## config.mk

```make
export PLATFORM = asap7
export DESIGN_NAME = ask_frame_scheduler_flat
export DESIGN_NICKNAME = d
export VERILOG_FILES = /design/src/rtl/ask_frame_scheduler_if.sv /design/src/rtl/ask_frame_scheduler.sv /design/src/flat_wrapper.sv
export SDC_FILE = /design/constraint.sdc
export NUM_CORES = 1
export LEC_CHECK = 0
export BUFFER_PORTS_ARGS = -buffer_cell BUFx2_ASAP7_75t_R
export CAP_MARGIN = 10
export CORE_UTILIZATION = 45
export CORNER = TC
export DETAILED_ROUTE_END_ITERATION = 12
export PLACE_DENSITY = 0.65
export SETUP_SLACK_MARGIN = 40.0
export SYNTH_ARGS = -nofsm -noshare
export SYNTH_HDL_FRONTEND = slang
export SYNTH_SLANG_ARGS = --single-unit
```

## constraint.sdc

```tcl
# times in ps, capacitances in fF
create_clock -name clk -period 680 [get_ports clk]
set_input_delay 68 -clock clk [delete_from_list [all_inputs] [get_ports clk]]
set_output_delay 68 -clock clk [all_outputs]
set_load 2 [all_outputs]
```

## src/rtl/ask_frame_scheduler_if.sv

```systemverilog
// Transmit-word handshake between an upstream requester and the frame scheduler.
interface ask_frame_scheduler_if #(
  parameter int unsigned DATA_WIDTH = 8
);
  logic [DATA_WIDTH-1:0] tx_data;
  logic                  tx_valid;
  logic                  tx_ready;

  modport master (
    output tx_data,
    output tx_valid,
    input  tx_ready
  );

  modport slave (
    input  tx_data,
    input  tx_valid,
    output tx_ready
  );
endinterface

```

## src/rtl/ask_frame_scheduler.sv

```systemverilog
// Frames transmit words as preamble / MSB-first data / zero guard bits and serialises
// them into a bit stream, each bit held for CLKS_PER_BIT clocks.
module ask_frame_scheduler #(
  parameter int unsigned CLKS_PER_BIT  = 1000,
  parameter int unsigned PREAMBLE_BITS = 8,
  parameter int unsigned DATA_WIDTH    = 8,
  parameter int unsigned GUARD_BITS    = 2
) (
  input  logic                        clk,
  input  logic                        reset,
  input  logic                        enable,
  ask_frame_scheduler_if.slave        tx,
  output logic                        key_out,
  output logic                        busy,
  output logic                        bit_tick,
  output logic                        frame_done
);

  localparam int unsigned CntW = (CLKS_PER_BIT > 1) ? $clog2(CLKS_PER_BIT) : 1;
  localparam int unsigned MaxPd = (PREAMBLE_BITS > DATA_WIDTH) ? PREAMBLE_BITS : DATA_WIDTH;
  localparam int unsigned MaxBits = (MaxPd > GUARD_BITS) ? MaxPd : GUARD_BITS;
  localparam int unsigned BitW = (MaxBits > 1) ? $clog2(MaxBits) : 1;

  localparam logic [CntW-1:0] ClkLast   = CntW'(CLKS_PER_BIT - 1);
  localparam logic [BitW-1:0] PreLast   = BitW'(PREAMBLE_BITS - 1);
  localparam logic [BitW-1:0] DataLast  = BitW'(DATA_WIDTH - 1);
  localparam logic [BitW-1:0] GuardLast = BitW'(GUARD_BITS - 1);

  typedef enum logic [1:0] {
    StIdle,
    StPreamble,
    StData,
    StGuard
  } state_e;

  state_e                state_q, state_d;
  logic [CntW-1:0]       clk_cnt_q, clk_cnt_d;
  logic [BitW-1:0]       bit_cnt_q, bit_cnt_d;
  logic [DATA_WIDTH-1:0] shift_q, shift_d;
  logic                  key_out_q, key_out_d;
  logic                  busy_q, busy_d;
  logic                  bit_tick_q, bit_tick_d;
  logic                  frame_done_q, frame_done_d;
  logic                  tx_ready;
  logic                  last_clk;

  // Ready is combinational so a word can be taken in the very first idle cycle.
  assign tx_ready    = (state_q == StIdle) & enable & ~reset;
  assign tx.tx_ready = tx_ready;
  assign last_clk    = (clk_cnt_q == ClkLast);

  // Next-state, bit sequencing and next values of the registered outputs.
  always_comb begin
    state_d      = state_q;
    clk_cnt_d    = clk_cnt_q;
    bit_cnt_d    = bit_cnt_q;
    shift_d      = shift_q;
    key_out_d    = key_out_q;
    frame_done_d = 1'b0;

    if (state_q != StIdle) begin
      clk_cnt_d = last_clk ? '0 : clk_cnt_q + 1'b1;
    end

    unique case (state_q)
      StIdle: begin
        key_out_d = 1'b0;
        clk_cnt_d = '0;
        bit_cnt_d = '0;
        if (tx.tx_valid && tx_ready) begin
          shift_d   = tx.tx_data;
          state_d   = StPreamble;
          key_out_d = 1'b1;
        end
      end
      StPreamble: begin
        if (last_clk) begin
          if (bit_cnt_q == PreLast) begin
            state_d   = StData;
            bit_cnt_d = '0;
            key_out_d = shift_q[DATA_WIDTH-1];
          end else begin
            bit_cnt_d = bit_cnt_q + 1'b1;
            // Next index is even (carrier on) exactly when the current one is odd.
            key_out_d = bit_cnt_q[0];
          end
        end
      end
      StData: begin
        if (last_clk) begin
          shift_d = shift_q << 1;
          if (bit_cnt_q == DataLast) begin
            state_d   = StGuard;
            bit_cnt_d = '0;
            key_out_d = 1'b0;
          end else begin
            bit_cnt_d = bit_cnt_q + 1'b1;
            key_out_d = shift_d[DATA_WIDTH-1];
          end
        end
      end
      StGuard: begin
        key_out_d = 1'b0;
        if (last_clk) begin
          if (bit_cnt_q == GuardLast) begin
            state_d      = StIdle;
            bit_cnt_d    = '0;
            frame_done_d = 1'b1;
          end else begin
            bit_cnt_d = bit_cnt_q + 1'b1;
          end
        end
      end
      default: state_d = StIdle;
    endcase

    busy_d     = (state_d != StIdle);
    bit_tick_d = (state_d != StIdle) && (clk_cnt_d == ClkLast);
  end

  // State, counters, payload and registered outputs; reset drops everything at once.
  always_ff @(posedge clk or posedge reset) begin
    if (reset) begin
      state_q      <= StIdle;
      clk_cnt_q    <= '0;
      bit_cnt_q    <= '0;
      shift_q      <= '0;
      key_out_q    <= 1'b0;
      busy_q       <= 1'b0;
      bit_tick_q   <= 1'b0;
      frame_done_q <= 1'b0;
    end else begin
      state_q      <= state_d;
      clk_cnt_q    <= clk_cnt_d;
      bit_cnt_q    <= bit_cnt_d;
      shift_q      <= shift_d;
      key_out_q    <= key_out_d;
      busy_q       <= busy_d;
      bit_tick_q   <= bit_tick_d;
      frame_done_q <= frame_done_d;
    end
  end

  assign key_out    = key_out_q;
  assign busy       = busy_q;
  assign bit_tick   = bit_tick_q;
  assign frame_done = frame_done_q;

endmodule

```

## src/flat_wrapper.sv

```systemverilog
// flat-port wrapper written by rule: the top's interface ports become plain ports
module ask_frame_scheduler_flat 
#(
  parameter int unsigned CLKS_PER_BIT  = 1000,
  parameter int unsigned PREAMBLE_BITS = 8,
  parameter int unsigned DATA_WIDTH    = 8,
  parameter int unsigned GUARD_BITS    = 2
)
  (clk, reset, enable, key_out, busy, bit_tick, frame_done, tx_tx_data, tx_tx_valid, tx_tx_ready);
  ask_frame_scheduler_if #(.DATA_WIDTH(DATA_WIDTH)) tx_i ();
  input  logic clk;
  input  logic reset;
  input  logic enable;
  output logic key_out;
  output logic busy;
  output logic bit_tick;
  output logic frame_done;
  input wire logic [$bits(tx_i.tx_data)-1:0] tx_tx_data;
  input wire logic [$bits(tx_i.tx_valid)-1:0] tx_tx_valid;
  output wire logic [$bits(tx_i.tx_ready)-1:0] tx_tx_ready;
  assign tx_i.tx_data = tx_tx_data;
  assign tx_i.tx_valid = tx_tx_valid;
  assign tx_tx_ready = tx_i.tx_ready;
  ask_frame_scheduler #(.CLKS_PER_BIT(CLKS_PER_BIT), .PREAMBLE_BITS(PREAMBLE_BITS), .DATA_WIDTH(DATA_WIDTH), .GUARD_BITS(GUARD_BITS)) u_core (.clk(clk), .reset(reset), .enable(enable), .tx(tx_i), .key_out(key_out), .busy(busy), .bit_tick(bit_tick), .frame_done(frame_done));
endmodule
```

==> results of run 1 <==
-- per-layer routing --
metal  vias to the layer above  wire length (um)
M7                           -                 0
M6                           0                 0
M5                           0                 9
M4                           9                28
M3                          78               192
M2                         832               141
M1                         573                 -
-- cell usage after synthesis --
cell type | number | share of area, %
AND4x1 | 1 | 0.47
OAI21x1 | 4 | 2.1
TIEHIx1 | 1 | 0.20
DFFASRHQNx1 | 27 | 47
AND5x1 | 2 | 1.1
OR5x1 | 2 | 1.1
AO21x1 | 8 | 3.2
OA21x2 | 1 | 0.47
AOI221x1 | 1 | 0.93
XNOR2x2 | 1 | 0.73
AO21x2 | 7 | 3.3
OR3x1 | 7 | 2.8
AO32x1 | 1 | 0.53
OR4x2 | 1 | 0.53
OA211x2 | 11 | 5.9
NAND2x1 | 11 | 4.4
AOI21x1 | 3 | 1.6
XOR2x2 | 3 | 2.2
BUFx12f | 1 | 1.2
OAI22x1 | 1 | 0.67
OR4x1 | 2 | 0.93
INVx1 | 21 | 4.2
OR2x2 | 4 | 1.6
NOR3x2 | 1 | 1.3
BUFx6f | 1 | 0.67
NOR3x1 | 1 | 0.73
NOR2x1 | 3 | 1.2
BUFx2 | 4 | 1.3
AND3x1 | 15 | 6.0
AND2x2 | 5 | 2.0
-- cell usage in the layout (no fill, tap or decap), drive strengths merged --
cell type,n
TIEHI,27
OR5,2
AO32,1
OAI22,1
AND5,2
BUF,20
INV,21
NAND2,11
AND2,5
AND3,15
OR4,3
OA21,1
AO21,15
DFFASRHQN,27
XOR2,3
AND4,1
NOR2,3
NOR3,2
OR2,4
XNOR2,1
OR3,7
AOI221,1
OA211,11
AOI21,3
OAI21,4
-- state kept, by name, indices dropped and copies added, names as in the netlist --
signal / flops
u_core.bit_cnt_q: 3
u_core.bit_tick: 1
u_core.state_q: 2
u_core.shift_q: 8
u_core.frame_done: 1
u_core.key_out: 1
u_core.clk_cnt_q: 10
u_core.busy: 1
-- worst paths after layout --
path | end | slack, ps | cells past startpoint
min | u_core.shift_q[0] | 32 | 3
min in group asynchronous | u_core.key_out | 71 | 2
min reg2reg | u_core.shift_q[0] | 57 | 1
max reg2reg | u_core.shift_q[6] | 346 | 4
max | tx_tx_ready | 341 | 4
max in group asynchronous | u_core.clk_cnt_q[5] | 570 | 2
-- kinds of logic after synthesis --
logic type / share of synthesized area, %
AND/OR/NAND/NOR: 24.1
AO/OA/AOI/OAI: 18.6
flip-flops: 46.7
buffers and inverters: 7.39
XOR/XNOR: 2.93
other: 0.200
-- where the power goes --
part / switching, W / total [W] / internal, W
sequential: 0.0000104 / 0.0000575 / 0.0000471
combinational: 0.0000122 / 0.0000293 / 0.0000171
clock: 0.0000137 / 0.0000197 / 0.00000604
-- cell type report --
class	count	area share, %
multi-input combinational	96	39.6
clock buffer	4	1.15
tie	27	4.68
sequential	27	40.5
inverter	21	3.64
timing repair buffer	16	4.62
tap	50	5.77
-- per-stage QoR --
| stage | instance area [sq um] | setup WS (ps) | hold slack [ps] | std cells | util [%] |
|---|---|---|---|---|---|
| after floorplan | 23.0 | 391 | 55.2 | 177 | - |
| after global placement | 25.0 | 342 | 57.4 | 237 | 53.5 |
| after detailed placement | 25.0 | 339 | 58.3 | 237 | 53.5 |
| after CTS | 25.3 | 339 | 32.0 | 241 | 54.1 |
| after global routing | 25.3 | 330 | 32.0 | 241 | 54.1 |
| final | 25.3 | 341 | 32.4 | 241 | 54.1 |
-- worst min-delay path, stage by stage --
cell,delay (ps)
BUFx2,15
NAND2x1,12
OAI22x1,10
==> impl_metrics.py, run 1 <==
metrics = {
    "outcome": {
        "status": "complete, no violations",
    },
    "sta": {
        "relSlewSlack_pct": 27.8,
        "fin_crit_sh_pct": 49.8,
        "setup_violations": 0,
        "hold_viol": 0,
        "drv_slew": 0,
        "worstMarginPinSlew_ps": 231,
        "timing.fmax_ghz": 2.95,
        "rsz0062_at_grt": "no",
        "skew_ps": 4.89,
        "fin_setup_tns_ps": 0,
        "min_period_ps": 339,
    },
    "floorplan": {
        "core_sq_um": 46.7,
        "die_x_um": 8.98,
        "die_h_um": 8.98,
        "die_area_sq_um": 80.6,
        "boundaryPins": 17,
        "rows": 25,
        "start_util_pct": 46.9,
    },
    "cts": {
        "ctsResizeCount": 0,
        "cts_tree": "done",
        "clk_latency_ps": 50,
        "cts-hold-fix-buffers": 0,
        "cts_sinks": 27,
        "root_buffer": "BUFx2",
        "cts_buffers": 3,
        "htree_levels": 1,
        "clockBufferDepth": 2,
        "clkTransAtPathRegs_ps": 45,
        "cts_setup_buffers": 0,
    },
    "min_path": {
        "hold_path.class": "in2reg",
        "min_from": "tx_tx_data[0]",
    },
    "detailed_routing": {
        "avgRoutedWirePerCell_um": 1.54,
        "detail_route.first_pass.iterations": 3,
        "drc": 0,
        "vias": 1492,
        "totalWireLength_um": 371,
        "drt-initial-drc-count": 34,
        "antenna_left": 0,
        "post_drt_via_cell_ratio": 6.19,
    },
    "run": {
        "maxCapViolCount": 0,
    },
    "setup_path": {
        "start_kind": "primary input",
        "cp-end-kind": "output port",
        "path_common_cell": "BUFx2",
        "crit_start": "reset",
        "crit_slowest_cell": "INVx1",
        "path_buf_inv": 3,
        "cp_top_family": "buffers and inverters",
        "r2r_start": "u_core.state_q[0]",
        "max_stage_delay_ps": 102,
        "cp_data_required_time_ps": 612,
        "path_max_fanout": 28,
        "worstPathArrival_ps": 271,
        "crit_chain": "BUFx2, INVx1, AND4x1, BUFx2",
        "critPathKind": "in2out",
    },
    "global_routing": {
        "use_m4_pct": 1.84,
        "track_usage_pct": 5.94,
        "grt_pass1_wl_um": 611,
        "grt_max_degree": 29,
        "grt-ovfl-total": 0,
        "m3_usage_pct": 12.5,
        "grt_use_m2_pct": 12.9,
        "grt_pass1_vias": 1397,
        "grt.busiest_layer": "M2",
    },
    "synth": {
        "syn_area_sq_um": 21.9,
        "ys_ff_latch": 27,
        "ys_warn_count": 1,
        "syn_avg_cell_area_sq_um": 0.145,
        "synth_cell_type_count": 30,
        "synth_cells": 151,
        "ys_seq_area_share_pct": 46.7,
    },
    "pwr": {
        "total_power_w": 0.000107,
        "vdd_drop_max_v": 0.00101,
        "p_per_area_nw_per_um2": 4220,
        "leakage_nw": 16.8,
    },
    "finish": {
        "final_layout_size_suffix_gt1_share_pct": 28.3,
        "antenna_cells": 0,
        "seqCellArea_sq_um": 10.2,
        "syn2layout_area_growth_pct": 15.3,
        "n_fill_cell": 264,
        "nNetsFinal": 204,
        "multiInputGateArea_sq_um": 10.0,
    },
    "placement": {
        "hpwl_um": 269,
        "gp_congestion": 0.499,
        "port-buffer-count": 16,
    },
}
(Power assumes the default switching activity.)
==> run 2: changes to the inputs <==
- PLACE_DENSITY: 0.65 -> 0.68
- clock period: 680 -> 310 ps (I/O delays scaled with it)
==> impl_metrics.py, run 2 (synthesized netlist as in run 1, its figures left out) <==
metrics = {
    "finish": {
        "nNetsFinal": 227,
        "top_register": "u_core.clk_cnt_q",
        "final_layout_size_suffix_gt1_share_pct": 36.0,
        "stdcell_count": 264,
        "reg_top3": "u_core.clk_cnt_q: 10 flops, u_core.shift_q: 8 flops, u_core.bit_cnt_q: 3 flops",
        "antenna_cells": 0,
        "multiInputGateArea_sq_um": 10.0,
        "largest_register_ffs": 10,
        "seqCellArea_sq_um": 10.2,
        "syn2layout_area_growth_pct": 25.2,
        "final_util_pct": 58.8,
        "mostFrequentLayoutCells": "DFFASRHQNx1 (27), TIEHIx1 (27), INVx1 (21), BUFx2 (21), BUFx3 (20)",
        "n_fill_cell": 272,
    },
    "cts": {
        "htree_levels": 1,
        "clockBufferDepth": 2,
        "cts_sinks": 27,
        "cts_tree": "done",
        "cts_buffers": 3,
        "clkTransAtPathRegs_ps": 48,
        "clk_latency_ps": 53,
        "root_buffer": "BUFx2",
    },
    "sta": {
        "relSlewSlack_pct": 74.6,
        "worst_slack_ps": 40.9,
        "skew_ps": 5.19,
        "fin_crit_sh_pct": 86.8,
        "hold_viol": 0,
        "rsz0062_at_grt": "yes",
        "min_period_ps": 269,
        "timing.fmax_ghz": 3.72,
        "setup_violations": 0,
        "drv_slew": 0,
        "worstMarginPinSlew_ps": 81.2,
        "fin_setup_tns_ps": 0,
        "hold_ws_ps": 6.52,
    },
    "detailed_routing": {
        "wl_m2_um": 150,
        "post_drt_via_cell_ratio": 6.19,
        "drt-initial-drc-count": 32,
        "detail_route.first_pass.iterations": 3,
        "antenna_left": 0,
        "avgRoutedWirePerCell_um": 1.52,
        "drc": 0,
        "routed-wl-m4_um": 28,
        "routed-wl-m3_um": 212,
        "totalWireLength_um": 402,
        "vias": 1635,
    },
    "setup_path": {
        "worstPathArrival_ps": 322,
        "cp-end-kind": "flip-flop",
        "crit_chain": "OR4x1, OR4x2, BUFx3, OA211x2, AO21x2",
        "path_max_fanout": 6,
        "crit_slowest_cell": "DFFASRHQNx1",
        "critPathKind": "reg2reg",
        "r2r_end": "u_core.shift_q[2]",
        "start_kind": "flip-flop",
        "r2r_setup_slack_ps": 41,
        "cp_data_required_time_ps": 363,
        "ff2ff_path_depth": 5,
        "r2r_start": "u_core.clk_cnt_q[5]",
        "max_stage_delay_ps": 72,
    },
    "floorplan": {
        "start_util_pct": 46.9,
        "die_x_um": 8.98,
        "core_sq_um": 46.7,
        "die_h_um": 8.98,
        "rows": 25,
        "boundaryPins": 17,
        "die_area_sq_um": 80.6,
    },
    "global_routing": {
        "track_usage_pct": 6.73,
        "grt_pass1_vias": 1521,
        "grt-ovfl-total": 0,
        "use_m4_pct": 1.84,
        "grt.busiest_layer": "M2",
        "grt_use_m2_pct": 14.8,
        "m3_usage_pct": 14.0,
        "grt_max_degree": 28,
        "grt_pass1_wl_um": 690,
    },
    "pwr": {
        "clockPowerShare_pct": 20.6,
        "power.switching_w": 0.0000881,
        "vdd_drop_max_v": 0.00266,
        "share_comb_of_total_power_pct": 35.7,
        "p_per_area_nw_per_um2": 9930,
        "p_int_w": 0.000184,
        "switching_share_pct": 32.3,
        "sequentialPowerShare_pct": 43.7,
        "leakage_nw": 20.7,
    },
    "placement": {
        "port-buffer-count": 16,
        "dp_cells": 247,
        "place_ws_ps": 22.6,
        "gp_congestion": 0.502,
        "hpwl_um": 283,
    },
    "outcome": {
        "status": "complete, no violations",
    },
    "run": {
        "maxCapViolCount": 0,
    },
    "min_path": {
        "hold_path.class": "in2async",
    },
}
[run 2: cell count changes in the layout (fill, tap and decap cells not counted), sizes merged]
cell / change
BUF: +23
[run 2: stage by stage]
stage,power [W],cell area [sq um]
after floorplan,0.000182,23.0
after global placement,0.000199,25.8
after detailed placement,0.000201,25.8
after CTS,0.000265,27.0
after global routing,0.000281,27.4
final,0.000272,27.4
[run 2: what timing repair did]
item | CTS | global route
pin swaps | 1 | 3
hold buffers | 2 | 0
endpoints found under the hold margin | 2 | 0
resized for setup | 0 | 1
endpoints found under the setup margin | 15 | 11
setup buffers | 7 | 4
[run 2: worst max-delay path: cells and delay by family, from the launching register on]
kind,cells,cell delay (ps)
AOI/OAI and AO/OA,2,57
buffers and inverters,1,28
DFF,1,72
and+or+nand+nor,2,111
[run 2: how the worst max path moves through the flow]
stage                        start             endpoint  slack, ps  depth (start not counted)
2_1_floorplan  u_core.clk_cnt_q[7]    u_core.shift_q[1]         27                          5
3_3_place_gp   u_core.clk_cnt_q[5]  u_core.bit_cnt_q[0]         26                          5
3_5_place_dp   u_core.clk_cnt_q[5]  u_core.bit_cnt_q[0]         23                          5
4_1_cts        u_core.clk_cnt_q[1]  u_core.clk_cnt_q[7]         35                          5
5_1_grt        u_core.clk_cnt_q[1]  u_core.clk_cnt_q[7]         34                          5
6_report       u_core.clk_cnt_q[5]    u_core.shift_q[2]         41                          5
[run 2: power by group through the flow]
stage / Clock [W] / Combinational (W) / Sequential (W)
after floorplan: 0 / 0.0000562 / 0.000126
final: 0.0000562 / 0.0000972 / 0.000119
after CTS: 0.0000565 / 0.0000894 / 0.000119
after global routing: 0.0000587 / 0.000101 / 0.000121
after global placement: 0 / 0.0000732 / 0.000126
after detailed placement: 0 / 0.0000748 / 0.000126
[run 2: layout make-up]
class / count / area share (%)
Tap cell: 50 / 5.32
Tie cell: 27 / 4.31
Clock buffer: 4 / 1.54
Sequential cell: 27 / 37.3
Timing Repair Buffer: 39 / 11.7
Multi-Input combinational cell: 96 / 36.5
Inverter: 21 / 3.35
[run 2: routing by layer]
layer | part of all wire [%] | vias up
M1 | - | 619
M2 | 37 | 926
M3 | 53 | 76
M4 | 7.0 | 14
M5 | 2.5 | 0
M6 | 0 | 0
M7 | 0 | -
==> run 3: changes to the inputs <==
==> constraint.sdc (replaced) <==
# times in ps, capacitances in fF
create_clock -name clk -period 310 [get_ports clk]
set_input_delay 15.5 -clock clk [delete_from_list [all_inputs] [get_ports clk]]
set_output_delay 15.5 -clock clk [all_outputs]
set_load 2 [all_outputs]
==> impl_metrics.py, run 3 (synthesized netlist as in run 1, its figures left out) <==
metrics = {
    "setup_path": {
        "path_max_fanout": 5,
        "ff2ff_path_depth": 5,
        "start_kind": "flip-flop",
        "worstPathArrival_ps": 313,
        "cp-end-kind": "flip-flop",
        "critPathKind": "reg2reg",
        "cp_data_required_time_ps": 354,
    },
    "cts": {
        "cts_sinks": 27,
        "root_buffer": "BUFx2",
        "clockBufferDepth": 2,
        "cts_buffers": 3,
        "clkTransAtPathRegs_ps": 48,
        "htree_levels": 1,
        "clk_latency_ps": 53,
        "cts_tree": "done",
    },
    "outcome": {
        "status": "complete, no violations",
    },
    "finish": {
        "reg_top3": "u_core.clk_cnt_q: 10 flops, u_core.shift_q: 8 flops, u_core.bit_cnt_q: 3 flops",
        "antenna_cells": 0,
        "final_layout_size_suffix_gt1_share_pct": 38.6,
        "design_area_sq_um": 28.0,
        "nNetsFinal": 236,
        "largest_register_ffs": 10,
        "syn2layout_area_growth_pct": 27.9,
        "mostFrequentLayoutCells": "BUFx2 (31), DFFASRHQNx1 (27), TIEHIx1 (27)",
        "top_register": "u_core.clk_cnt_q",
        "final_common_cell": "BUFx2",
    },
    "sta": {
        "timing.fmax_ghz": 3.71,
        "min_period_ps": 269,
        "hold_viol": 0,
        "skew_ps": 5.08,
        "fin_crit_sh_pct": 86.9,
        "worstMarginPinSlew_ps": 81.6,
        "rsz0062_at_grt": "yes",
        "fin_setup_tns_ps": 0,
        "relSlewSlack_pct": 74.5,
        "setup_violations": 0,
        "drv_slew": 0,
    },
    "global_routing": {
        "grt_pass1_vias": 1564,
        "grt_max_degree": 28,
        "track_usage_pct": 6.93,
        "grt_use_m2_pct": 15.1,
        "m3_usage_pct": 14.6,
        "use_m4_pct": 1.68,
        "grt-ovfl-total": 0,
        "grt.busiest_layer": "M2",
        "grt_pass1_wl_um": 710,
    },
    "floorplan": {
        "boundaryPins": 17,
        "die_area_sq_um": 80.6,
        "core_sq_um": 46.7,
        "die_x_um": 8.98,
        "rows": 25,
        "die_h_um": 8.98,
        "start_util_pct": 46.9,
    },
    "detailed_routing": {
        "avgRoutedWirePerCell_um": 1.50,
        "vias": 1666,
        "wl_m2_um": 152,
        "totalWireLength_um": 409,
        "antenna_left": 0,
        "routed-wl-m4_um": 31,
        "routed-wl-m3_um": 212,
        "drt-initial-drc-count": 42,
        "drc": 0,
        "post_drt_via_cell_ratio": 6.10,
        "detail_route.first_pass.iterations": 3,
    },
    "run": {
        "maxCapViolCount": 0,
    },
    "min_path": {
        "hold_path.class": "in2reg",
        "worstHoldPathCells": 4,
    },
    "placement": {
        "port-buffer-count": 16,
        "place_area_sq_um": 25.8,
        "gp_congestion": 0.502,
        "hpwl_um": 283,
    },
    "pwr": {
        "p_per_area_nw_per_um2": 9720,
        "vdd_drop_max_v": 0.00253,
        "leakage_nw": 21.1,
    },
}
-- run 3: cell types whose count changed in the layout (fill, tap and decap cells not counted), sizes merged --
cell,delta
BUF,+9
-- run 3: per-stage QoR --
step	hold WS [ps]	total power [W]	worst slack (ps)	std cells	util, %
2_1_floorplan	24.4	0.000182	27.2	177	-
3_3_place_gp	43.3	0.000199	26.1	247	55.4
3_5_place_dp	44.5	0.000201	22.6	247	55.4
4_1_cts	1.93	0.000267	34.6	270	59.5
5_1_grt	1.55	0.000280	34.0	273	60.0
6_report	1.62	0.000272	40.7	273	60.0
-- run 3: final timing paths --
| path | from | to | slack [ps] |
|---|---|---|---|
| max reg2reg | u_core.clk_cnt_q[1] | u_core.clk_cnt_q[7] | 41 |
| min reg2reg | u_core.shift_q[0] | u_core.shift_q[0] | 57 |
| max in group asynchronous | reset | u_core.clk_cnt_q[7] | 273 |
| max | u_core.clk_cnt_q[1] | u_core.clk_cnt_q[7] | 41 |
| min | enable | u_core.key_out | 2 |
| min in group asynchronous | reset | u_core.state_q[0] | 8 |
-- run 3: report_power, final --
part / internal [W] / switching, W / total [W]
clock: 0.0000236 / 0.0000328 / 0.0000564
sequential: 0.000103 / 0.0000166 / 0.000120
combinational: 0.0000570 / 0.0000390 / 0.0000960
-- run 3: metal layers --
metal / share of wire, % / up-vias
M7: 0 / -
M6: 0 / 0
M5: 2.9 / 0
M4: 7.6 / 14
M3: 52 / 88
M2: 37 / 927
M1: - / 637
-- run 3: critical path, cell delays in order (launching register included) --
cell and delay [ps]:
DFFASRHQNx1 77, BUFx3 27, OR5x1 53, OR3x1 45
XOR2x2 38, AND2x2 19
-- run 3: final cells by class --
cell class	instances	area (sq um)
sequential	27	10.2
fill	273	18.6
multi-input combinational	96	10.0
tap	50	1.46
inverter	21	0.919
timing repair buffer	48	3.79
tie	27	1.18
clock buffer	4	0.423
-- run 3: timing repair --
action                     CTS  global route
resized for setup            0             0
hold buffers                12             0
setup buffers                7             3
pin swaps                    1             4
hold endpoints to repair    36             0
setup endpoints to repair   15            11
